File: config.mk
export PLATFORM = ihp-sg13g2
export DESIGN_NAME = load_store_unit_flat
export DESIGN_NICKNAME = d
export VERILOG_FILES = /design/src/rtl/load_store_unit_if.sv /design/src/rtl/load_store_unit.sv /design/src/flat_wrapper.sv
export SDC_FILE = /design/constraint.sdc
export NUM_CORES = 1
export LEC_CHECK = 0
export ABC_AREA = 1
export BUFFER_PORTS_ARGS = -buffer_cell sg13g2_buf_1
export CORE_UTILIZATION = 50
export DETAILED_ROUTE_END_ITERATION = 16
export PLACE_DENSITY_LB_ADDON = 0.15
export SKIP_LAST_GASP = 1
export SLEW_MARGIN = 10
export SYNTH_ARGS = -nofsm -noshare
export SYNTH_HDL_FRONTEND = slang
export SYNTH_SLANG_ARGS = --single-unit
export TNS_END_PERCENT = 50
File: constraint.sdc
create_clock -name clk_i -period 2.6 [get_ports clk_i]
set_input_delay 0.39 -clock clk_i [delete_from_list [all_inputs] [get_ports clk_i]]
set_output_delay 0.39 -clock clk_i [all_outputs]
set_load 0.03 [all_outputs]
File: src/rtl/load_store_unit_if.sv
// Bus bundle between the core/memory side (master) and the load/store unit (slave).
// The master drives request fields and the memory return path; the slave drives
// the response and the memory access fields.
interface load_store_unit_if #(
  parameter int WORD_SIZE = 32
);
  // core request channel
  logic                   req_valid;
  logic                   req_ready;
  logic                   req_store;
  logic [2:0]             req_funct3;
  logic [WORD_SIZE-1:0]   req_addr;
  logic [WORD_SIZE-1:0]   req_wdata;

  // core response channel
  logic                   resp_valid;
  logic [WORD_SIZE-1:0]   resp_rdata;
  logic                   resp_error;

  // data memory channel
  logic                   mem_req;
  logic [WORD_SIZE-1:0]   mem_address;
  logic [WORD_SIZE-1:0]   mem_wdata;
  logic [WORD_SIZE/8-1:0] mem_wstrb;
  logic [WORD_SIZE-1:0]   mem_rdata;
  logic                   mem_done;

  modport master (
    output req_valid, req_store, req_funct3, req_addr, req_wdata,
    output mem_rdata, mem_done,
    input  req_ready, resp_valid, resp_rdata, resp_error,
    input  mem_req, mem_address, mem_wdata, mem_wstrb
  );

  modport slave (
    input  req_valid, req_store, req_funct3, req_addr, req_wdata,
    input  mem_rdata, mem_done,
    output req_ready, resp_valid, resp_rdata, resp_error,
    output mem_req, mem_address, mem_wdata, mem_wstrb
  );
endinterface

File: src/rtl/load_store_unit.sv
// Multi-cycle RV32I load/store unit. One request at a time: legality check,
// a single word-aligned memory access with byte strobes, bounded wait for the
// memory, and sign/zero extension of load data. Every output is a register.
module load_store_unit #(
  parameter int WORD_SIZE      = 32,  // only 32 is supported
  parameter int TIMEOUT_CYCLES = 255  // 1..255 WAIT cycles before abort
) (
  input  logic              clk_i,
  input  logic              rst_i,
  load_store_unit_if.slave  bus
);

  localparam int STRB_W = WORD_SIZE / 8;
  // last counter value at which a missing mem_done turns into a timeout
  localparam logic [7:0] TMO_LAST = 8'(TIMEOUT_CYCLES - 1);

  localparam logic [2:0] F3_B  = 3'b000;
  localparam logic [2:0] F3_H  = 3'b001;
  localparam logic [2:0] F3_W  = 3'b010;
  localparam logic [2:0] F3_BU = 3'b100;
  localparam logic [2:0] F3_HU = 3'b101;

  typedef enum logic [1:0] {
    S_IDLE,
    S_ISSUE,
    S_WAIT,
    S_RESPOND
  } state_e;

  state_e               state_q;
  logic                 store_q;
  logic [2:0]           funct3_q;
  // only the byte offset is needed after accept; the word address and the
  // lane-positioned store data go straight into the memory output registers
  logic [1:0]           addr_lo_q;
  logic [7:0]           tmo_cnt_q;

  logic                 req_ready_q;
  logic                 resp_valid_q;
  logic [WORD_SIZE-1:0] resp_rdata_q;
  logic                 resp_error_q;
  logic                 mem_req_q;
  logic [WORD_SIZE-1:0] mem_address_q;
  logic [WORD_SIZE-1:0] mem_wdata_q;
  logic [STRB_W-1:0]    mem_wstrb_q;

  // request decode, computed from the live request fields for use on accept
  logic                 illegal_d;
  logic [STRB_W-1:0]    wstrb_d;
  logic [WORD_SIZE-1:0] wdata_d;

  // load extraction, computed from the live memory word for use in WAIT
  logic [7:0]           ld_byte;
  logic [15:0]          ld_half;
  logic [WORD_SIZE-1:0] load_data_d;

  // legality check of the incoming request
  always_comb begin
    illegal_d = 1'b0;
    case (bus.req_funct3)
      F3_B:  illegal_d = 1'b0;
      F3_BU: illegal_d = bus.req_store;
      F3_H:  illegal_d = bus.req_addr[0];
      F3_HU: illegal_d = bus.req_store | bus.req_addr[0];
      F3_W:  illegal_d = (bus.req_addr[1:0] != 2'b00);
      default: illegal_d = 1'b1;
    endcase
  end

  // byte strobes and lane-replicated store data; loads write nothing
  always_comb begin
    wstrb_d = '0;
    wdata_d = '0;
    if (bus.req_store) begin
      case (bus.req_funct3[1:0])
        2'b00: begin
          wstrb_d = 4'b0001 << bus.req_addr[1:0];
          wdata_d = {4{bus.req_wdata[7:0]}};
        end
        2'b01: begin
          wstrb_d = bus.req_addr[1] ? 4'b1100 : 4'b0011;
          wdata_d = {2{bus.req_wdata[15:0]}};
        end
        2'b10: begin
          wstrb_d = 4'b1111;
          wdata_d = bus.req_wdata;
        end
        default: begin
          wstrb_d = '0;
          wdata_d = '0;
        end
      endcase
    end
  end

  // select the addressed byte/half of the memory word and extend it
  always_comb begin
    ld_byte = 8'h00;
    case (addr_lo_q)
      2'd0: ld_byte = bus.mem_rdata[7:0];
      2'd1: ld_byte = bus.mem_rdata[15:8];
      2'd2: ld_byte = bus.mem_rdata[23:16];
      2'd3: ld_byte = bus.mem_rdata[31:24];
      default: ld_byte = 8'h00;
    endcase
    ld_half = addr_lo_q[1] ? bus.mem_rdata[31:16] : bus.mem_rdata[15:0];

    load_data_d = '0;
    case (funct3_q)
      F3_B:  load_data_d = {{24{ld_byte[7]}}, ld_byte};
      F3_BU: load_data_d = {24'h000000, ld_byte};
      F3_H:  load_data_d = {{16{ld_half[15]}}, ld_half};
      F3_HU: load_data_d = {16'h0000, ld_half};
      F3_W:  load_data_d = bus.mem_rdata;
      default: load_data_d = '0;
    endcase
  end

  // control FSM with registered outputs
  always_ff @(posedge clk_i) begin
    if (rst_i) begin
      state_q       <= S_IDLE;
      store_q       <= 1'b0;
      funct3_q      <= 3'b000;
      addr_lo_q     <= 2'b00;
      tmo_cnt_q     <= 8'd0;
      req_ready_q   <= 1'b1;
      resp_valid_q  <= 1'b0;
      resp_rdata_q  <= '0;
      resp_error_q  <= 1'b0;
      mem_req_q     <= 1'b0;
      mem_address_q <= '0;
      mem_wdata_q   <= '0;
      mem_wstrb_q   <= '0;
    end else begin
      // single-cycle pulses default low
      resp_valid_q <= 1'b0;
      mem_req_q    <= 1'b0;

      case (state_q)
        S_IDLE: begin
          if (bus.req_valid) begin
            store_q     <= bus.req_store;
            funct3_q    <= bus.req_funct3;
            addr_lo_q   <= bus.req_addr[1:0];
            req_ready_q <= 1'b0;
            if (illegal_d) begin
              // rejected without touching memory
              state_q      <= S_RESPOND;
              resp_valid_q <= 1'b1;
              resp_error_q <= 1'b1;
              resp_rdata_q <= '0;
            end else begin
              state_q       <= S_ISSUE;
              mem_req_q     <= 1'b1;
              mem_address_q <= {bus.req_addr[WORD_SIZE-1:2], 2'b00};
              mem_wstrb_q   <= wstrb_d;
              mem_wdata_q   <= wdata_d;
            end
          end
        end

        S_ISSUE: begin
          state_q   <= S_WAIT;
          tmo_cnt_q <= 8'd0;
        end

        S_WAIT: begin
          if (bus.mem_done) begin
            // completion wins even on the last allowed cycle
            state_q      <= S_RESPOND;
            resp_valid_q <= 1'b1;
            resp_error_q <= 1'b0;
            resp_rdata_q <= store_q ? '0 : load_data_d;
          end else if (tmo_cnt_q == TMO_LAST) begin
            state_q      <= S_RESPOND;
            resp_valid_q <= 1'b1;
            resp_error_q <= 1'b1;
            resp_rdata_q <= '0;
          end else begin
            tmo_cnt_q <= tmo_cnt_q + 8'd1;
          end
        end

        S_RESPOND: begin
          state_q      <= S_IDLE;
          req_ready_q  <= 1'b1;
          resp_rdata_q <= '0;
          resp_error_q <= 1'b0;
        end

        default: begin
          state_q     <= S_IDLE;
          req_ready_q <= 1'b1;
        end
      endcase
    end
  end

  assign bus.req_ready   = req_ready_q;
  assign bus.resp_valid  = resp_valid_q;
  assign bus.resp_rdata  = resp_rdata_q;
  assign bus.resp_error  = resp_error_q;
  assign bus.mem_req     = mem_req_q;
  assign bus.mem_address = mem_address_q;
  assign bus.mem_wdata   = mem_wdata_q;
  assign bus.mem_wstrb   = mem_wstrb_q;

endmodule

File: src/flat_wrapper.sv
// flat-port wrapper written by rule: the top's interface ports become plain ports
module load_store_unit_flat 
#(
  parameter int WORD_SIZE      = 32,                         
  parameter int TIMEOUT_CYCLES = 255                                    
)
  (clk_i, rst_i, bus_req_valid, bus_req_store, bus_req_funct3, bus_req_addr, bus_req_wdata, bus_mem_rdata, bus_mem_done, bus_req_ready, bus_resp_valid, bus_resp_rdata, bus_resp_error, bus_mem_req, bus_mem_address, bus_mem_wdata, bus_mem_wstrb);
  load_store_unit_if #(.WORD_SIZE(WORD_SIZE)) bus_i ();
  input  logic clk_i;
  input  logic rst_i;
  input wire logic [$bits(bus_i.req_valid)-1:0] bus_req_valid;
  input wire logic [$bits(bus_i.req_store)-1:0] bus_req_store;
  input wire logic [$bits(bus_i.req_funct3)-1:0] bus_req_funct3;
  input wire logic [$bits(bus_i.req_addr)-1:0] bus_req_addr;
  input wire logic [$bits(bus_i.req_wdata)-1:0] bus_req_wdata;
  input wire logic [$bits(bus_i.mem_rdata)-1:0] bus_mem_rdata;
  input wire logic [$bits(bus_i.mem_done)-1:0] bus_mem_done;
  output wire logic [$bits(bus_i.req_ready)-1:0] bus_req_ready;
  output wire logic [$bits(bus_i.resp_valid)-1:0] bus_resp_valid;
  output wire logic [$bits(bus_i.resp_rdata)-1:0] bus_resp_rdata;
  output wire logic [$bits(bus_i.resp_error)-1:0] bus_resp_error;
  output wire logic [$bits(bus_i.mem_req)-1:0] bus_mem_req;
  output wire logic [$bits(bus_i.mem_address)-1:0] bus_mem_address;
  output wire logic [$bits(bus_i.mem_wdata)-1:0] bus_mem_wdata;
  output wire logic [$bits(bus_i.mem_wstrb)-1:0] bus_mem_wstrb;
  assign bus_i.req_valid = bus_req_valid;
  assign bus_i.req_store = bus_req_store;
  assign bus_i.req_funct3 = bus_req_funct3;
  assign bus_i.req_addr = bus_req_addr;
  assign bus_i.req_wdata = bus_req_wdata;
  assign bus_i.mem_rdata = bus_mem_rdata;
  assign bus_i.mem_done = bus_mem_done;
  assign bus_req_ready = bus_i.req_ready;
  assign bus_resp_valid = bus_i.resp_valid;
  assign bus_resp_rdata = bus_i.resp_rdata;
  assign bus_resp_error = bus_i.resp_error;
  assign bus_mem_req = bus_i.mem_req;
  assign bus_mem_address = bus_i.mem_address;
  assign bus_mem_wdata = bus_i.mem_wdata;
  assign bus_mem_wstrb = bus_i.mem_wstrb;
  load_store_unit #(.WORD_SIZE(WORD_SIZE), .TIMEOUT_CYCLES(TIMEOUT_CYCLES)) u_core (.clk_i(clk_i), .rst_i(rst_i), .bus(bus_i));
endmodule
File: ihp-sg13g2_excerpts/config.mk
# Some lines of ihp-sg13g2/config.mk
# The design's config.mk overrides what is set with ?=.
export DONT_USE_CELLS += \
sg13g2_lgcp_1 \
sg13g2_sighold \
sg13g2_slgcp_1 \
sg13g2_dfrbp_2
export MIN_ROUTING_LAYER    ?= Metal2
export MAX_ROUTING_LAYER    ?= Metal5
File: ihp-sg13g2_excerpts/tech.lef
# Some lines of ihp-sg13g2/lef/sg13g2_tech.lef
LAYER Metal1
  TYPE ROUTING ;
  DIRECTION HORIZONTAL ;
  PITCH 0.42 ;
  WIDTH 0.16 ;
END Metal1
LAYER Metal2
  TYPE ROUTING ;
  DIRECTION VERTICAL ;
  PITCH 0.48 ;
  WIDTH 0.20 ;
END Metal2
LAYER Metal3
  TYPE ROUTING ;
  DIRECTION HORIZONTAL ;
  PITCH 0.42 ;
  WIDTH 0.20 ;
END Metal3
LAYER Metal4
  TYPE ROUTING ;
  DIRECTION VERTICAL ;
  PITCH 0.48 ;
  WIDTH 0.20 ;
END Metal4
LAYER Metal5
  TYPE ROUTING ;
  DIRECTION HORIZONTAL ;
  PITCH 0.42 ;
  WIDTH 0.20 ;
END Metal5
# Some lines of ihp-sg13g2/lef/sg13g2_stdcell.lef
SITE CoreSite
  CLASS CORE ;
  SIZE 0.48 BY 3.78 ;
END CoreSite
File: ihp-sg13g2_excerpts/setRC.tcl
# Some lines of ihp-sg13g2/setRC.tcl
# Resistance in kohm and capacitance in pF, per um of wire. Final timing uses extracted values instead.
set_layer_rc -layer Metal2 -resistance 2.53519E-03 -capacitance 1.69121E-04
set_layer_rc -layer Metal3 -resistance 1.54329E-03 -capacitance 1.82832E-04
set_layer_rc -layer Metal4 -resistance 6.31424E-04 -capacitance 1.66454E-04
set_layer_rc -layer Metal5 -resistance 6.84051E-04 -capacitance 8.57431E-05
set_wire_rc -signal -resistance 2.07259E-03 -capacitance 1.73072E-04
set_wire_rc -clock -resistance 2.48603E-03 -capacitance 1.44812E-04
File: ihp-sg13g2_excerpts/cells.lib
/* An excerpt, not the whole library; the values are those that the flow read. It holds, for a
   selection of cell families, the type with the most instances after synthesis (run 1). It also
   covers part of the worst setup path after layout (run 1). Some of that path's arcs have their
   delay table, with only the index points near the path's slews and loads. Of an arc's conditions,
   only those that set its delay on the path are kept. The other tables are samples, cut to their
   first index points. Other cells, attributes and tables are omitted. */
/* ihp-sg13g2/lib/sg13g2_stdcell_typ_1p20V_25C.lib */
library (sg13g2_stdcell_typ_1p20V_25C) {
  delay_model : table_lookup;
  capacitive_load_unit (1,pf);
  leakage_power_unit : "1pW";
  time_unit : "1ns";
  voltage_unit : "1V";
  nom_temperature : 25;
  nom_voltage : 1.2;
  operating_conditions (sg13g2_stdcell_typ_1p20V_25C) {
    process : 1;
    temperature : 25;
    voltage : 1.2;
  }
  lu_table_template (TIMING_DELAY_7x7ds1) {
    variable_1 : input_net_transition;
    variable_2 : total_output_net_capacitance;
  }
  power_lut_template (passive_POWER_7x1ds1) {
    variable_1 : input_transition_time;
  }
  cell (sg13g2_a21oi_1) {
    area : 9.072;
    cell_leakage_power : 114.477;
    pin (Y) {
      direction : "output";
      function : "!((A1*A2)+B1)";
      timing () {
        related_pin : "B1";
        timing_sense : negative_unate;
        timing_type : combinational;
        when : "(A1 * !A2)";
        cell_fall (TIMING_DELAY_7x7ds1) {
          index_1 ("0.0186, 0.0966, 0.174, 0.3294");
          index_2 ("0.001, 0.0234");
          values ( \
            "0.0222611, 0.0743531", \
            "0.0440485, 0.120523", \
            "0.0556424, 0.155019", \
            "0.0705636, 0.206756" \
          );
        }
      }
    }
    pin (A1) {
      direction : "input";
      capacitance : 0.00301392;
    }
    pin (A2) {
      direction : "input";
      capacitance : 0.00304949;
    }
    pin (B1) {
      direction : "input";
      capacitance : 0.00287829;
    }
  }
  cell (sg13g2_buf_1) {
    area : 7.2576;
    pin (X) {
      direction : "output";
      function : "A";
      timing () {
        related_pin : "A";
        timing_sense : positive_unate;
        timing_type : combinational;
        cell_fall (TIMING_DELAY_7x7ds1) {
          index_1 ("0.0186, 0.0966, 0.174, 0.3294");
          index_2 ("0.001, 0.0234, 0.039");
          values ( \
            "0.0526983, 0.107891, 0.142774", \
            "0.0854813, 0.142136, 0.177085", \
            "0.105421, 0.163464, 0.198522", \
            "0.132725, 0.194589, 0.229552" \
          );
        }
      }
    }
    pin (A) {
      direction : "input";
      capacitance : 0.00226339;
    }
  }
  cell (sg13g2_dfrbpq_1) {
    area : 48.9888;
    cell_leakage_power : 510.516;
    pin (Q) {
      direction : "output";
      function : "IQ";
    }
    pin (CLK) {
      direction : "input";
      capacitance : 0.00276968;
      internal_power () {
        rise_power (passive_POWER_7x1ds1) {
          index_1 ("0.0186, 0.0966, 0.174");
          values ( \
            "0.0110468, 0.0106605, 0.0106869" \
          );
        }
      }
    }
    pin (D) {
      direction : "input";
      capacitance : 0.00141962;
    }
    pin (RESET_B) {
      direction : "input";
      capacitance : 0.00508666;
    }
    ff (IQ,IQN) {
      clear : "RESET_B'";
      clocked_on : "CLK";
      next_state : "D";
    }
  }
  cell (sg13g2_nand2_1) {
    area : 7.2576;
    cell_leakage_power : 81.2456;
    pin (Y) {
      direction : "output";
      function : "!(A*B)";
      timing () {
        related_pin : "A";
        timing_sense : negative_unate;
        timing_type : combinational;
        cell_rise (TIMING_DELAY_7x7ds1) {
          index_1 ("0.0186, 0.0966, 0.174");
          index_2 ("0.001, 0.0234");
          values ( \
            "0.022718, 0.0868603", \
            "0.0437056, 0.129513", \
            "0.0541793, 0.163308" \
          );
        }
        cell_fall (TIMING_DELAY_7x7ds1) {
          index_1 ("0.0186, 0.0966, 0.174");
          index_2 ("0.001, 0.0234, 0.039");
          values ( \
            "0.0301493, 0.124142, 0.187883", \
            "0.0529312, 0.165599, 0.230177", \
            "0.0657727, 0.201198, 0.27019" \
          );
        }
      }
    }
    pin (A) {
      direction : "input";
      capacitance : 0.00288593;
    }
    pin (B) {
      direction : "input";
      capacitance : 0.00297812;
    }
  }
  cell (sg13g2_nand3b_1) {
    area : 12.7008;
    pin (Y) {
      direction : "output";
      function : "!(!A_N*B*C)";
      timing () {
        related_pin : "B";
        timing_sense : negative_unate;
        timing_type : combinational;
        cell_fall (TIMING_DELAY_7x7ds1) {
          index_1 ("0.0186, 0.0966");
          index_2 ("0.001, 0.0234, 0.039");
          values ( \
            "0.0562315, 0.19242, 0.285745", \
            "0.0810279, 0.225939, 0.319727" \
          );
        }
      }
    }
    pin (A_N) {
      direction : "input";
      capacitance : 0.00222256;
    }
    pin (B) {
      direction : "input";
      capacitance : 0.00297309;
    }
    pin (C) {
      direction : "input";
      capacitance : 0.00298984;
    }
  }
  cell (sg13g2_nor2_2) {
    area : 10.8864;
    pin (Y) {
      direction : "output";
      function : "!(A+B)";
      timing () {
        related_pin : "A";
        timing_sense : negative_unate;
        timing_type : combinational;
        cell_rise (TIMING_DELAY_7x7ds1) {
          index_1 ("0.0966, 0.174, 0.3294");
          index_2 ("0.001, 0.0234, 0.039");
          values ( \
            "0.0627281, 0.136898, 0.183051", \
            "0.0745904, 0.16073, 0.209575", \
            "0.0886413, 0.198483, 0.254663" \
          );
        }
      }
    }
    pin (A) {
      direction : "input";
      capacitance : 0.00580332;
    }
    pin (B) {
      direction : "input";
      capacitance : 0.00560432;
    }
  }
  cell (sg13g2_o21ai_1) {
    area : 9.072;
    pin (Y) {
      direction : "output";
      function : "!((A1+A2)*B1)";
      timing () {
        related_pin : "A2";
        timing_sense : negative_unate;
        timing_type : combinational;
        cell_rise (TIMING_DELAY_7x7ds1) {
          index_1 ("0.0966, 0.174");
          index_2 ("0.001, 0.0234, 0.039");
          values ( \
            "0.0878974, 0.251992, 0.359716", \
            "0.108542, 0.286795, 0.394957" \
          );
        }
      }
    }
    pin (A1) {
      direction : "input";
      capacitance : 0.00337155;
    }
    pin (A2) {
      direction : "input";
      capacitance : 0.0033406;
    }
    pin (B1) {
      direction : "input";
      capacitance : 0.00320963;
    }
  }
}
Word level (Yosys, flattened, before mapping):

Cells that the tools add are included.

* add/subtract/negate cells: 1
* equal/unequal tests: 22
* shift-type cells: 1
* multiplexer cells: 36
* bitwise gates (word level): 4
* reduce and logical (&&, ||, !) cells: 16

Operators by type and width (count)
* $mux 32: 6
* $pmux 32 s3: 2
* $pmux 32 s5: 1
* $pmux 8 s4: 1
* $mux 16: 1
* $mux 8: 2
* $pmux 8 s2: 1
* $eq 3x3->1 const B: 4
* $pmux 4 s3: 1
* $eq 2x2->1 const B: 5
* $mux 1: 10
* $add 8x1->8 const B: 1
* $eq 8x8->1 const B: 1
* $mux 2: 4
* $mux 4: 2
* $pmux 2 s4: 1
* $eq 2x1->1 const B: 3
* $eq 3x1->1 const B: 2
* $eq 3x2->1 const B: 2
* $logic_not 2->1: 3
* $logic_not 3->1: 2
* $ne 2x2->1 const B: 3
* $reduce_and 2->1: 3
* $reduce_and 3->1: 2
* 12 further kinds: 17

* bits in registers: 118
* input bits: 104
* output and inout port bits: 104
* logic and storage cells: 93

Logic depth before layout (Yosys ltp):

Gate-level depths: netlist (run 1).

* depth in word-level cells: 6
* mapped depth: 10
* depth with buffers taken out: 10

Worst setup path after synthesis (run 1):

OpenSTA, ideal clock, no wires.

* path type: input -> register
* start: in bus_req_funct3[0]
* end: reg u_core.mem_wdata_q[28], in the netlist u_core.bus.mem_wdata[28]
* setup time: 124 ps
* data arrival time: 1090 ps
* data required time: 2476 ps
* slack: 1386 ps
* stages on the path: 10
* buffers on the path: 3
* path through: buf_4 nor2_2 nand3b_1 nand2_1 nand2_1 buf_4 inv_4 buf_8 o21ai_1 a21oi_1

* longest elaborated chain between the ends: 4

RTL lines
* start, declared: RTL line flat_wrapper.sv:13 `input wire logic [$bits(bus_i.req_funct3)-1:0] bus_req_funct3;`
* $eq 3x2->1 (tied with other cells): RTL line load_store_unit.sv:60 `case (bus.req_funct3)`
* $pmux 1 s5: RTL line load_store_unit.sv:60
* $not 1->1 (no line)
* $reduce_and 3->1 (no line)
* end signal, assigned: RTL line load_store_unit.sv:158 `mem_wdata_q <= wdata_d;`
* end, declared: RTL line load_store_unit.sv:44 `logic [WORD_SIZE-1:0] mem_wdata_q;`

Several ways; a longest one is shown, not always the timed one.
A chain may end at the register's enable or synchronous reset.

Worst setup path after layout (run 1):

* start: in bus_req_funct3[0]
* end: reg u_core.mem_address_q[17], in the netlist u_core.bus.mem_address[17]

* longest elaborated chain between the ends: 4

RTL lines
* $eq 3x2->1 (tied with other cells): RTL line load_store_unit.sv:60
* $pmux 1 s5 *: RTL line load_store_unit.sv:60
* $not 1->1 (no line) *
* $reduce_and 3->1 (no line) *
* end signal, assigned: RTL line load_store_unit.sv:156 `mem_address_q <= {bus.req_addr[WORD_SIZE-1:2], 2'b00};`
* end, declared: RTL line load_store_unit.sv:43 `logic [WORD_SIZE-1:0] mem_address_q;`

Mark *: on every way between the ends. The rest lies on a longest branch, timed or not.

Cells and area after synthesis (run 1), for the excerpt's cell types:

Instances and area
* nand2_1: count 156, area 1132.2 um2
* a21oi_1: count 132, area 1197.5 um2
* dfrbpq_1: count 118, area 5780.7 um2
* o21ai_1: count 99, area 898.1 um2
* buf_1: count 28, area 203.2 um2
* nor2_2: count 6, area 65.3 um2
* nand3b_1: count 1, area 12.7 um2
* types not in the excerpt (20): count 210, area 1762.6 um2
* all cells: count 750, area 11052.3 um2

Worst setup path after layout (run 1), arc by arc:

Extracted parasitics: loads include the wires, and delays are computed at the effective capacitance, not at the whole load.

* path type: input -> register
* input arrival: 0.3900 ns

Arcs
* buf_1: pins A -> X, edge in and out fall -> fall, input wire delay 0.0002 ns, slew at the input 0.0004 ns, load 0.0334 pF, cell delay 0.1221 ns, arrival at the output 0.5123 ns
* nor2_2: pins A -> Y, edge in and out fall -> rise, input wire delay 0.0003 ns, slew at the input 0.1088 ns, load 0.0180 pF, cell delay 0.1222 ns, arrival at the output 0.6349 ns
* nand3b_1: pins B -> Y, edge in and out rise -> fall, input wire delay 0.0001 ns, slew at the input 0.0955 ns, load 0.0034 pF, cell delay 0.0962 ns, arrival at the output 0.7312 ns
* nand2_1: pins A -> Y, edge in and out fall -> rise, input wire delay 0.0000 ns, slew at the input 0.0620 ns, load 0.0184 pF, cell delay 0.0935 ns, arrival at the output 0.8247 ns
* nand2_1: pins A -> Y, edge in and out rise -> fall, input wire delay 0.0001 ns, slew at the input 0.0904 ns, load 0.0256 pF, cell delay 0.1715 ns, arrival at the output 0.9962 ns
* buf_1: pins A -> X, edge in and out fall -> fall, input wire delay 0.0001 ns, slew at the input 0.1560 ns, load 0.0303 pF, cell delay 0.1738 ns, arrival at the output 1.1702 ns
* buf_1: pins A -> X, edge in and out fall -> fall, input wire delay 0.0004 ns, slew at the input 0.1007 ns, load 0.0348 pF, cell delay 0.1684 ns, arrival at the output 1.3390 ns
* buf_1: pins A -> X, edge in and out fall -> fall, input wire delay 0.0007 ns, slew at the input 0.1135 ns, load 0.0362 pF, cell delay 0.1752 ns, arrival at the output 1.5148 ns
* o21ai_1: pins A2 -> Y, edge in and out fall -> rise, input wire delay 0.0003 ns, slew at the input 0.1179 ns, load 0.0072 pF, cell delay 0.1397 ns, arrival at the output 1.6548 ns
* a21oi_1: pins B1 -> Y, edge in and out rise -> fall, input wire delay 0.0001 ns, slew at the input 0.1145 ns, load 0.0038 pF, cell delay 0.0568 ns, arrival at the output 1.7117 ns

* data arrival time: 1.7117 ns
* data required time: 2.8323 ns
* slack: 1.1206 ns

==> flow_summary.json, run 1 <==
{
  "outcome": "finished, violations left",
  "violations": "fanout limit",
  "drtAntennaViolNets": 0,
  "fin_crit_ns": 1.48,
  "timing.rr.start": "u_core.state_q[0]",
  "synth_area_mm2": 0.0111,
  "synthTopCellsByCount": "nand2_1 (156), a21oi_1 (132), dfrbpq_1 (118)",
  "hold_violations": 0,
  "yosysTopAreaCellShare_pct": 52.3,
  "ioPinCount": 208,
  "start_util_pct": 51.9,
  "synth_area_leaders": "dfrbpq_1 (52%), a21oi_1 (11%), nand2_1 (10%)",
  "ys_ff_latch": 118,
  "critical_path.endpoint_type": "register",
  "crit_fanout": 8,
  "drcViolationCount": 0,
  "dp_hpwl_um": 21100,
  "setup_viol": 0,
  "crit_type": "input pin to register",
  "r2r-end": "u_core.bus.mem_address[17]",
  "path_delay_family": "buffers and inverters",
  "arrival_ns": 1.71,
  "max_stage_delay_ns": 0.18,
  "cts.clk_slew.worst_paths_ns": 0.02,
  "wl_metal4_um": 893,
  "syn_area_per_cell_um2": 14.7,
  "yosysUniqueCellTypes": 27,
  "fin_ws_ns": 1.12,
  "wl_metal3_um": 11800,
  "die_h_um": 184,
  "multiInputGateArea_mm2": 0.00432,
  "crit_slowest_cell": "buf_1",
  "startpoint_type": "input pin",
  "die_w_um": 184,
  "r2r_cells": 9,
  "rsz0062_at_grt": "false",
  "worstMarginPinSlew_ns": 0.311,
  "hold-path-cell-count": 3,
  "grt_pass1_wl_um": 39800,
  "worstHoldPathType": "input pin to register",
  "drv_slew": 0,
  "skew_ns": 0.0150,
  "cts_tree": "done",
  "cts_sinks": 118,
  "core_mm2": 0.0213,
  "fin_nets": 1240,
  "power_leakage_uw": 0.476,
  "fp-row-count": 38,
  "die_area_mm2": 0.0337,
  "cts_hold_buf": 0,
  "cts_max_level": 5,
  "area_growth_pct": 34.9,
  "crit_top_cell": "buf_1",
  "place_ws_ns": 0.794,
  "drv_cap": 0,
  "timing.hold.ws_ns": 0.224,
  "yosysMostFrequentCell": "nand2_1",
  "drt-initial-drc-count": 291,
  "drt_wl_total_um": 25900,
  "r2r_setup_slack_ns": 1.13,
  "vias": 6021,
  "synthFlopType": "dfrbpq_1",
  "cts_setup_buffers": 0,
  "cts_buffer_depth": 3,
  "drtPass1Iterations": 4,
  "power.density_mw_per_mm2": 386,
  "fin_crit_sh_pct": 56.9,
  "track_usage_pct": 10.3,
  "synth_top_area_cell": "dfrbpq_1",
  "taps": 0,
  "place.gp.congestion": 0.604,
  "hold_path_startpoint": "bus_req_addr[30]",
  "drv_fanout": 1,
  "numCtsBuffers": 49,
  "grt_pass1_vias": 6135,
  "crit_required_ns": 2.83,
  "wl_metal2_um": 13200,
  "grt_max_degree": 17,
  "slew_headroom_pct": 87.6,
  "seq_area_mm2": 0.00578,
  "final.fill_count": 1096,
  "ys_warn_count": 1,
  "via_per_inst": 5.26,
  "crit_chain": "buf_1 -> nor2_2 -> nand3b_1 -> nand2_1 -> nand2_1 -> buf_1 -> buf_1 -> buf_1 -> o21ai_1 -> a21oi_1",
  "vdd_drop_max_v": 0.00560,
  "seq_area_frac_synth_pct": 52.3,
  "synthCells": 750,
  "hold_end": "u_core.bus.mem_address[30]",
  "cts.repair.resized": 0,
  "tns_ns": 0,
  "antenna_found_initial": 0,
  "wl_per_cell_um": 22.6,
  "cts-root-buf": "buf_8",
  "drive_gt1_share_pct": 5.86,
  "io_buffers": 205,
  "diodes": 0,
  "crit_buf_inv": 4,
  "clock.fmax_ghz": 0.676,
  "grt_overflow": 0,
  "clk_latency_ns": 0.37
}
placed cells by master (no fill, tap or decap):
master      n
nand3_1    31
nor2_2      6
and3_1      1
nor2b_1     1
buf_1     270
a221oi_1    1
nor3_1      4
tiehi     118
o21ai_1    99
buf_16     16
nor3_2      1
buf_8      33
nand3b_1    1
inv_2       2
nand4_1     1
tielo       2
nand2b_1   10
nor2_1     26
a21oi_1   132
a22oi_1    26
nand2_1   156
dfrbpq_1  118
inv_1      79
nand2_2     5
buf_2       2
inv_4       2
a21o_1      1
tightest hold or removal path, delay by kind of cell:
kind / cells / cell delay [ns]
AO/OA/AOI/OAI: 2 / 0.11
buffers and inverters: 1 / 0.05
state kept, by name, summed over array words and instances (netlist names):
register                count
u_core.bus.mem_wdata       32
u_core.bus.mem_wstrb        4
u_core.bus.resp_rdata      32
u_core.tmo_cnt_q            8
u_core.store_q              1
u_core.addr_lo_q            2
u_core.state_q              2
u_core.bus.resp_valid       1
u_core.bus.mem_req          1
u_core.bus.req_ready        1
u_core.bus.resp_error       1
u_core.bus.mem_address     30
u_core.funct3_q             3
metal layers:
layer / GRT usage (%) / vias up / share of wire [%]
Metal2: 25.5 / 2644 / 51
Metal4: 0.146 / 0 / 3.4
Metal3: 16.5 / 128 / 45
Metal5: 0 / - / 0
Metal1: - / 3249 / -
worst max path at each step:
stage                             start                          to  cells past startpoint
floorplan             bus_req_funct3[0]    u_core.bus.mem_wdata[28]                     10
global placement      bus_req_funct3[0]  u_core.bus.mem_address[19]                     10
detailed placement    bus_req_funct3[0]  u_core.bus.mem_address[15]                     10
CTS                   u_core.state_q[0]  u_core.bus.mem_address[17]                      9
global route        u_core.addr_lo_q[1]   u_core.bus.resp_rdata[13]                     10
finish                bus_req_funct3[0]  u_core.bus.mem_address[17]                     10
power by group:
group          switching, µW  total (µW)  internal [µW]
Clock                    705        2540           1830
Sequential              38.6        2640           2600
Combinational            414         588            173
kinds of logic (layout without fill, tap and decap cells):
logic type      count (synthesis)  after routing  synth area share, %
compound gates                259            259                 21.8
simple gates                  243            243                 17.3
buf+inv                       128            404                 8.52
flops                         118            118                 52.3
other cells                     2            120                0.131
cell type report:
type                    instances  share of cell area (%)
repair buffers                272                    13.3
clock buffers                  49                    10.1
flip-flops and latches        118                    38.8
inverters                      73                    2.76
multi-input cells             502                    28.9
clock inverters                10                   0.365
tie cells                     120                    5.84
metrics by stage:
| step | utilization (%) | total power [µW] | instance area (µm²) | cells |
|---|---|---|---|---|
| after floorplan | - | 3060 | 11900 | 868 |
| final | 70.0 | 5760 | 14900 | 1144 |
| after CTS | 70.0 | 5790 | 14900 | 1144 |
| after global routing | 70.0 | 5970 | 14900 | 1144 |
| after global placement | 62.7 | 3230 | 13400 | 1085 |
| after detailed placement | 62.7 | 3240 | 13400 | 1085 |
(Power assumes the default switching activity.)
==> run 2: changes to the inputs <==
--- a/config.mk
+++ b/config.mk
@@ -7,7 +7,7 @@
 export LEC_CHECK = 0
 export ABC_AREA = 1
 export BUFFER_PORTS_ARGS = -buffer_cell sg13g2_buf_1
-export CORE_UTILIZATION = 50
+export CORE_UTILIZATION = 47
 export DETAILED_ROUTE_END_ITERATION = 16
 export PLACE_DENSITY_LB_ADDON = 0.15
 export SKIP_LAST_GASP = 1
==> constraint.sdc (replaced) <==
create_clock -name clk_i -period 1.2 [get_ports clk_i]
set_input_delay 0.18 -clock clk_i [delete_from_list [all_inputs] [get_ports clk_i]]
set_output_delay 0.18 -clock clk_i [all_outputs]
set_load 0.03 [all_outputs]
==> run 2 against run 1 <==
  * The run still ends with fanout limit unresolved
  * Largest power group unchanged
  * Final cell count grew 4.4%
  * Die area grew 5.1%
  * Highest routed layer is now Metal5
  * Worst hold slack lost 0.20 ns
  * Sequential power grew 120%
  * Critical endpoint is now u_core.bus.resp_rdata[5]
  * Clock-buffer cell count is the same
  * Register-to-register slack lost 1.1 ns
==> flow_summary.json, run 2 (synthesis results as in run 1) <==
{
  "grt_max_degree": 17,
  "grt_overflow": 0,
  "clk_latency_ns": 0.36,
  "timing.rr.start": "u_core.addr_lo_q[1]",
  "grt_most_used_layer": "Metal2",
  "antenna_found_initial": 0,
  "rsz0062_at_grt": "true",
  "cts.clk_slew.worst_paths_ns": 0.02,
  "dp.cells": 1122,
  "drv_cap": 0,
  "tns_ns": 0,
  "crit_type": "register to register",
  "crit_chain": "inv_1 -> buf_4 -> buf_2 -> nand2b_1 -> o21ai_1 -> a21oi_1 -> nand2_1 -> nand2_1 -> nand2_1 -> a21oi_1",
  "grtUsagemetal4_pct": 0.0877,
  "numCtsBuffers": 49,
  "outcome": "finished, violations left",
  "fin_crit_sh_pct": 93.6,
  "grtUsagemetal3_pct": 16.0,
  "dp_hpwl_um": 21400,
  "grt_pass1_wl_um": 41100,
  "layout_commonest_cell": "buf_1",
  "drtAntennaViolNets": 0,
  "cts-root-buf": "buf_8",
  "io_buffers": 205,
  "max_stage_delay_ns": 0.21,
  "start_util_pct": 47.9,
  "cts_sinks": 118,
  "path_delay_family": "buffers and inverters",
  "drt_wl_total_um": 26700,
  "crit_top_cell": "nand2_1",
  "hold_violations": 0,
  "stdcell_count": 1194,
  "crit_slowest_cell": "dfrbpq_1",
  "crit_buf_inv": 3,
  "drtPass1Iterations": 4,
  "drv_slew": 0,
  "diodes": 0,
  "startpoint_type": "register",
  "track_usage_pct": 10.1,
  "area_growth_pct": 42.1,
  "fin_nets": 1290,
  "drive_gt1_share_pct": 9.72,
  "vias": 6150,
  "power.density_mw_per_mm2": 806,
  "fin_crit_ns": 1.12,
  "taps": 0,
  "skew_ns": 0.00574,
  "final_core_util_pct": 68.0,
  "critPathLaunch": "u_core.addr_lo_q[1]",
  "cts_tree": "done",
  "worstMarginPinSlew_ns": 0.232,
  "setup_viol": 0,
  "final.fill_count": 1228,
  "die_h_um": 188,
  "critical_path.endpoint_type": "register",
  "worstHoldPathType": "input pin to register",
  "crit_required_ns": 1.42,
  "slew_headroom_pct": 90.8,
  "die_area_mm2": 0.0355,
  "final_cell_mix": "buf_1 (269), nand2_1 (155), a21oi_1 (131)",
  "grt_pass1_vias": 6233,
  "violations": "fanout limit",
  "crit_cells": 10,
  "r2r_cells": 10,
  "die_w_um": 188,
  "metal2_usage_pct": 25.3,
  "cp-endpoint": "u_core.bus.resp_rdata[5]",
  "cts_buffer_depth": 3,
  "wl_per_cell_um": 22.4,
  "ioPinCount": 208,
  "core_mm2": 0.0231,
  "drv_fanout": 1,
  "via_per_inst": 5.15,
  "crit_fanout": 8,
  "vdd_drop_max_v": 0.0244,
  "r2r-end": "u_core.bus.resp_rdata[5]",
  "drcViolationCount": 0,
  "r2r_setup_slack_ns": 0.08,
  "cts_max_level": 5,
  "drt-initial-drc-count": 265,
  "place.gp.congestion": 0.601,
  "fin_ws_ns": 0.0762,
  "clock.fmax_ghz": 0.890,
  "fp-row-count": 40,
  "power_leakage_uw": 0.546,
  "arrival_ns": 1.35,
  "place_ws_ns": -0.0496
}
-- run 2: cell count changes in the layout (fill, tap and decap cells not counted), moves of 8 or more --
cell	delta
buf_2	+19
buf_4	+10
buf_8	+14
dlygate4sd3_1	+8
-- run 2: how the worst min path moves through the flow --
stage / slack (ns) / depth (start not counted) / from / endpoint
6_report: 0.02 / 3 / bus_req_addr[23] / u_core.bus.mem_address[23]
5_1_grt: 0.00008 / 3 / bus_req_addr[23] / u_core.bus.mem_address[23]
4_1_cts: 0.0001 / 3 / bus_req_addr[16] / u_core.bus.mem_address[16]
3_5_place_dp: 0.28 / 2 / u_core.bus.mem_address[3] / u_core.bus.mem_address[3]
3_3_place_gp: 0.27 / 2 / u_core.bus.mem_address[8] / u_core.bus.mem_address[8]
2_1_floorplan: 0.26 / 1 / rst_i / u_core.bus.mem_req
-- run 2: repair_timing --
item / 4_1_cts / 5_1_grt
pin swaps: 0 / 5
resized for setup: 2 / 17
setup buffers: 0 / 5
hold buffers: 7 / 1
hold endpoints to repair: 7 / 1
endpoints found under the setup margin: 6 / 42
-- run 2: final cells by class --
| class | count | area [µm²] | share of cell area, % |
|---|---|---|---|
| inverter | 73 | 414 | 2.63 |
| tie | 120 | 871 | 5.55 |
| clock inverter | 10 | 54.4 | 0.347 |
| clock buffer | 49 | 1500 | 9.58 |
| multi-input combinational | 502 | 4330 | 27.6 |
| sequential | 118 | 5780 | 36.8 |
| timing repair buffer | 322 | 2750 | 17.5 |
-- run 2: per-layer routing --
layer / routed length (µm) / up-vias
Metal1: - / 3354
Metal2: 14300 / 2682
Metal3: 11700 / 112
Metal4: 652 / 2
Metal5: 17 / -
-- run 2: worst register-to-register path: cells and delay by family (launching register included) --
kind / cells / stage delay [ns]
compound gates: 3 / 0.26
flops: 1 / 0.21
simple gates: 4 / 0.22
buf+inv: 3 / 0.28
-- run 2: power by group --
part / switching, µW / internal, µW
Clock: 1520 / 3970
Sequential: 82.4 / 5630
Combinational: 929 / 523
-- run 2: metrics by stage --
stage	total power [µW]	hold slack (ns)	area [µm²]
5_1_grt	13100	0.0000800	15700
2_1_floorplan	6620	0.258	11900
6_report	12700	0.0236	15700
3_3_place_gp	7110	0.273	13900
3_5_place_dp	7130	0.278	13900
4_1_cts	12700	0.000128	15600
==> run 3: changes to the inputs <==
--- a/config.mk
+++ b/config.mk
@@ -7,9 +7,10 @@
 export LEC_CHECK = 0
 export ABC_AREA = 1
 export BUFFER_PORTS_ARGS = -buffer_cell sg13g2_buf_1
-export CORE_UTILIZATION = 47
+export CORE_UTILIZATION = 35
 export DETAILED_ROUTE_END_ITERATION = 16
 export PLACE_DENSITY_LB_ADDON = 0.15
+export SETUP_SLACK_MARGIN = 0.1
 export SKIP_LAST_GASP = 1
 export SLEW_MARGIN = 10
 export SYNTH_ARGS = -nofsm -noshare
==> run 3 against run 2 <==
  * Critical path type unchanged
  * Highest routed layer unchanged
  * Power increased by 1.9%
  * Die area is 28% higher
  * Worst setup slack better by 0.017 ns
  * Critical path depth increased by 1
  * Utilization down 15 points
  * Final cell count up 2.4%
  * Flip-flop and latch count is the same
  * Sequential power barely moved
  * Global-route usage decreased by 1.9 points
  * Largest power group unchanged
  * Wire length rose by 5.8%
  * The flow still finishes with violations (fanout limit)
==> flow_summary.json, run 3 (synthesis results as in run 1) <==
{
  "grt_overflow": 0,
  "final_core_util_pct": 52.9,
  "drtPass1Iterations": 4,
  "cts-root-buf": "buf_8",
  "drtAntennaViolNets": 0,
  "cp-endpoint": "u_core.tmo_cnt_q[1]",
  "fin_nets": 1319,
  "antenna_found_initial": 0,
  "dp_hpwl_um": 22400,
  "cts_tree": "done",
  "slew_headroom_pct": 90.2,
  "start_util_pct": 35.9,
  "timing.rr.start": "u_core.tmo_cnt_q[0]",
  "drcViolationCount": 0,
  "crit_chain": "inv_2 -> nand2_2 -> nor3_2 -> nand2_2 -> buf_2 -> nand2_2 -> nand2_2 -> buf_1 -> nand2b_1 -> nand2_1 -> nor2_1",
  "numCtsBuffers": 49,
  "power_leakage_uw": 0.988,
  "crit_cells": 11,
  "clk_latency_ns": 0.37,
  "place.gp.congestion": 0.567,
  "cts_sinks": 118,
  "drt_wl_total_um": 28200,
  "path_delay_family": "simple AND/OR/NAND/NOR gates",
  "outcome": "finished, violations left",
  "rsz0062_at_grt": "true",
  "critPathLaunch": "u_core.tmo_cnt_q[0]",
  "crit_buf_inv": 3,
  "wl_metal3_um": 12600,
  "crit_required_ns": 1.44,
  "drive_gt1_share_pct": 13.7,
  "die_w_um": 213,
  "cts_max_level": 5,
  "wl_metal2_um": 15300,
  "tns_ns": 0,
  "arrival_ns": 1.35,
  "crit_fanout": 8,
  "diodes": 0,
  "setup_viol": 0,
  "skew_ns": 0.00480,
  "cts.clk_slew.worst_paths_ns": 0.02,
  "fin_crit_ns": 1.11,
  "worstMarginPinSlew_ns": 0.247,
  "grt_max_degree": 17,
  "io_buffers": 205,
  "drv_slew": 0,
  "max_stage_delay_ns": 0.19,
  "cts_buffer_depth": 3,
  "via_per_inst": 5.01,
  "stdcell_area_mm2": 0.0163,
  "die_h_um": 213,
  "track_usage_pct": 8.19,
  "r2r_setup_slack_ns": 0.09,
  "place_ws_ns": -0.00451,
  "wl_metal4_um": 362,
  "finalPower_uw": 12900,
  "die_area_mm2": 0.0452,
  "fin_ws_ns": 0.0932,
  "critical_path.endpoint_type": "register",
  "grt_pass1_vias": 6318,
  "worstHoldPathType": "input pin to register",
  "place_area_mm2": 0.0140,
  "wl_per_cell_um": 23.1,
  "power.density_mw_per_mm2": 792,
  "startpoint_type": "register",
  "r2r_cells": 11,
  "fp-row-count": 46,
  "vdd_drop_max_v": 0.0137,
  "hold_violations": 0,
  "clock.fmax_ghz": 0.904,
  "ioPinCount": 208,
  "grt_pass1_wl_um": 42100,
  "taps": 0,
  "drv_fanout": 1,
  "area_growth_pct": 47.3,
  "drv_cap": 0,
  "crit_top_cell": "nand2_2",
  "crit_type": "register to register",
  "violations": "fanout limit",
  "final_cell_mix": "buf_1 (294), nand2_1 (134), a21oi_1 (122)",
  "layout_commonest_cell": "buf_1",
  "r2r-end": "u_core.tmo_cnt_q[1]",
  "crit_slowest_cell": "dfrbpq_2",
  "fin_crit_sh_pct": 92.2,
  "vias": 6132,
  "core_mm2": 0.0308,
  "drt-initial-drc-count": 283
}
run 3: changes by cell type in the layout (fill, tap and decap cells not counted), moves of 9 or more:
cell	change
a21oi_1	-9
nand2_2	+21
buf_1	+25
nand2_1	-21
a21oi_2	+9
run 3: area by class of cell:
class,instances,area [µm²]
fillers,1884,14500
clock buffers,49,1500
repair buffers,351,3140
clock inverters,10,54.4
flip-flops and latches,118,5790
tie cells,120,871
multi-input cells,502,4480
inverters,73,434
run 3: worst min path at each step:
stage,from,end,slack (ns),cells after the start
global route,bus_req_addr[20],u_core.bus.mem_address[20],0.002,3
CTS,bus_req_addr[23],u_core.bus.mem_address[23],0.0002,3
global placement,u_core.bus.mem_address[17],u_core.bus.mem_address[17],0.27,2
floorplan,rst_i,u_core.bus.mem_req,0.26,1
finish,bus_req_addr[11],u_core.bus.mem_address[11],0.02,3
detailed placement,u_core.bus.mem_address[3],u_core.bus.mem_address[3],0.28,2
run 3: worst min-delay path, cell delays in order:
cell     delay [ns]
buf_1          0.05
o21ai_1        0.09
a21oi_1        0.03
run 3: metal layers:
metal / share of wire (%) / vias up / track usage (%)
Metal1: - / 3413 / -
Metal2: 54 / 2662 / 20.0
Metal3: 45 / 55 / 13.4
Metal4: 1.3 / 2 / 0
Metal5: 0.0071 / - / 0
run 3: repair_timing:
| item | in CTS | in global routing |
|---|---|---|
| hold buffers | 5 | 1 |
| gates resized for setup | 9 | 77 |
| pin swaps | 3 | 29 |
| setup buffers | 8 | 16 |
| endpoints found under the hold margin | 5 | 1 |
| endpoints found under the setup margin | 33 | 105 |
run 3: per-stage QoR:
stage | instances | hold slack [ns]
after floorplan | 868 | 0.258
after global placement | 1134 | 0.273
after detailed placement | 1134 | 0.276
after CTS | 1206 | 0.000170
after global routing | 1223 | 0.00163
final | 1223 | 0.0194
run 3: power breakdown:
group          internal, µW  switching (µW)
registers              5640            82.3
logic                   669             986
clock network          3970            1550
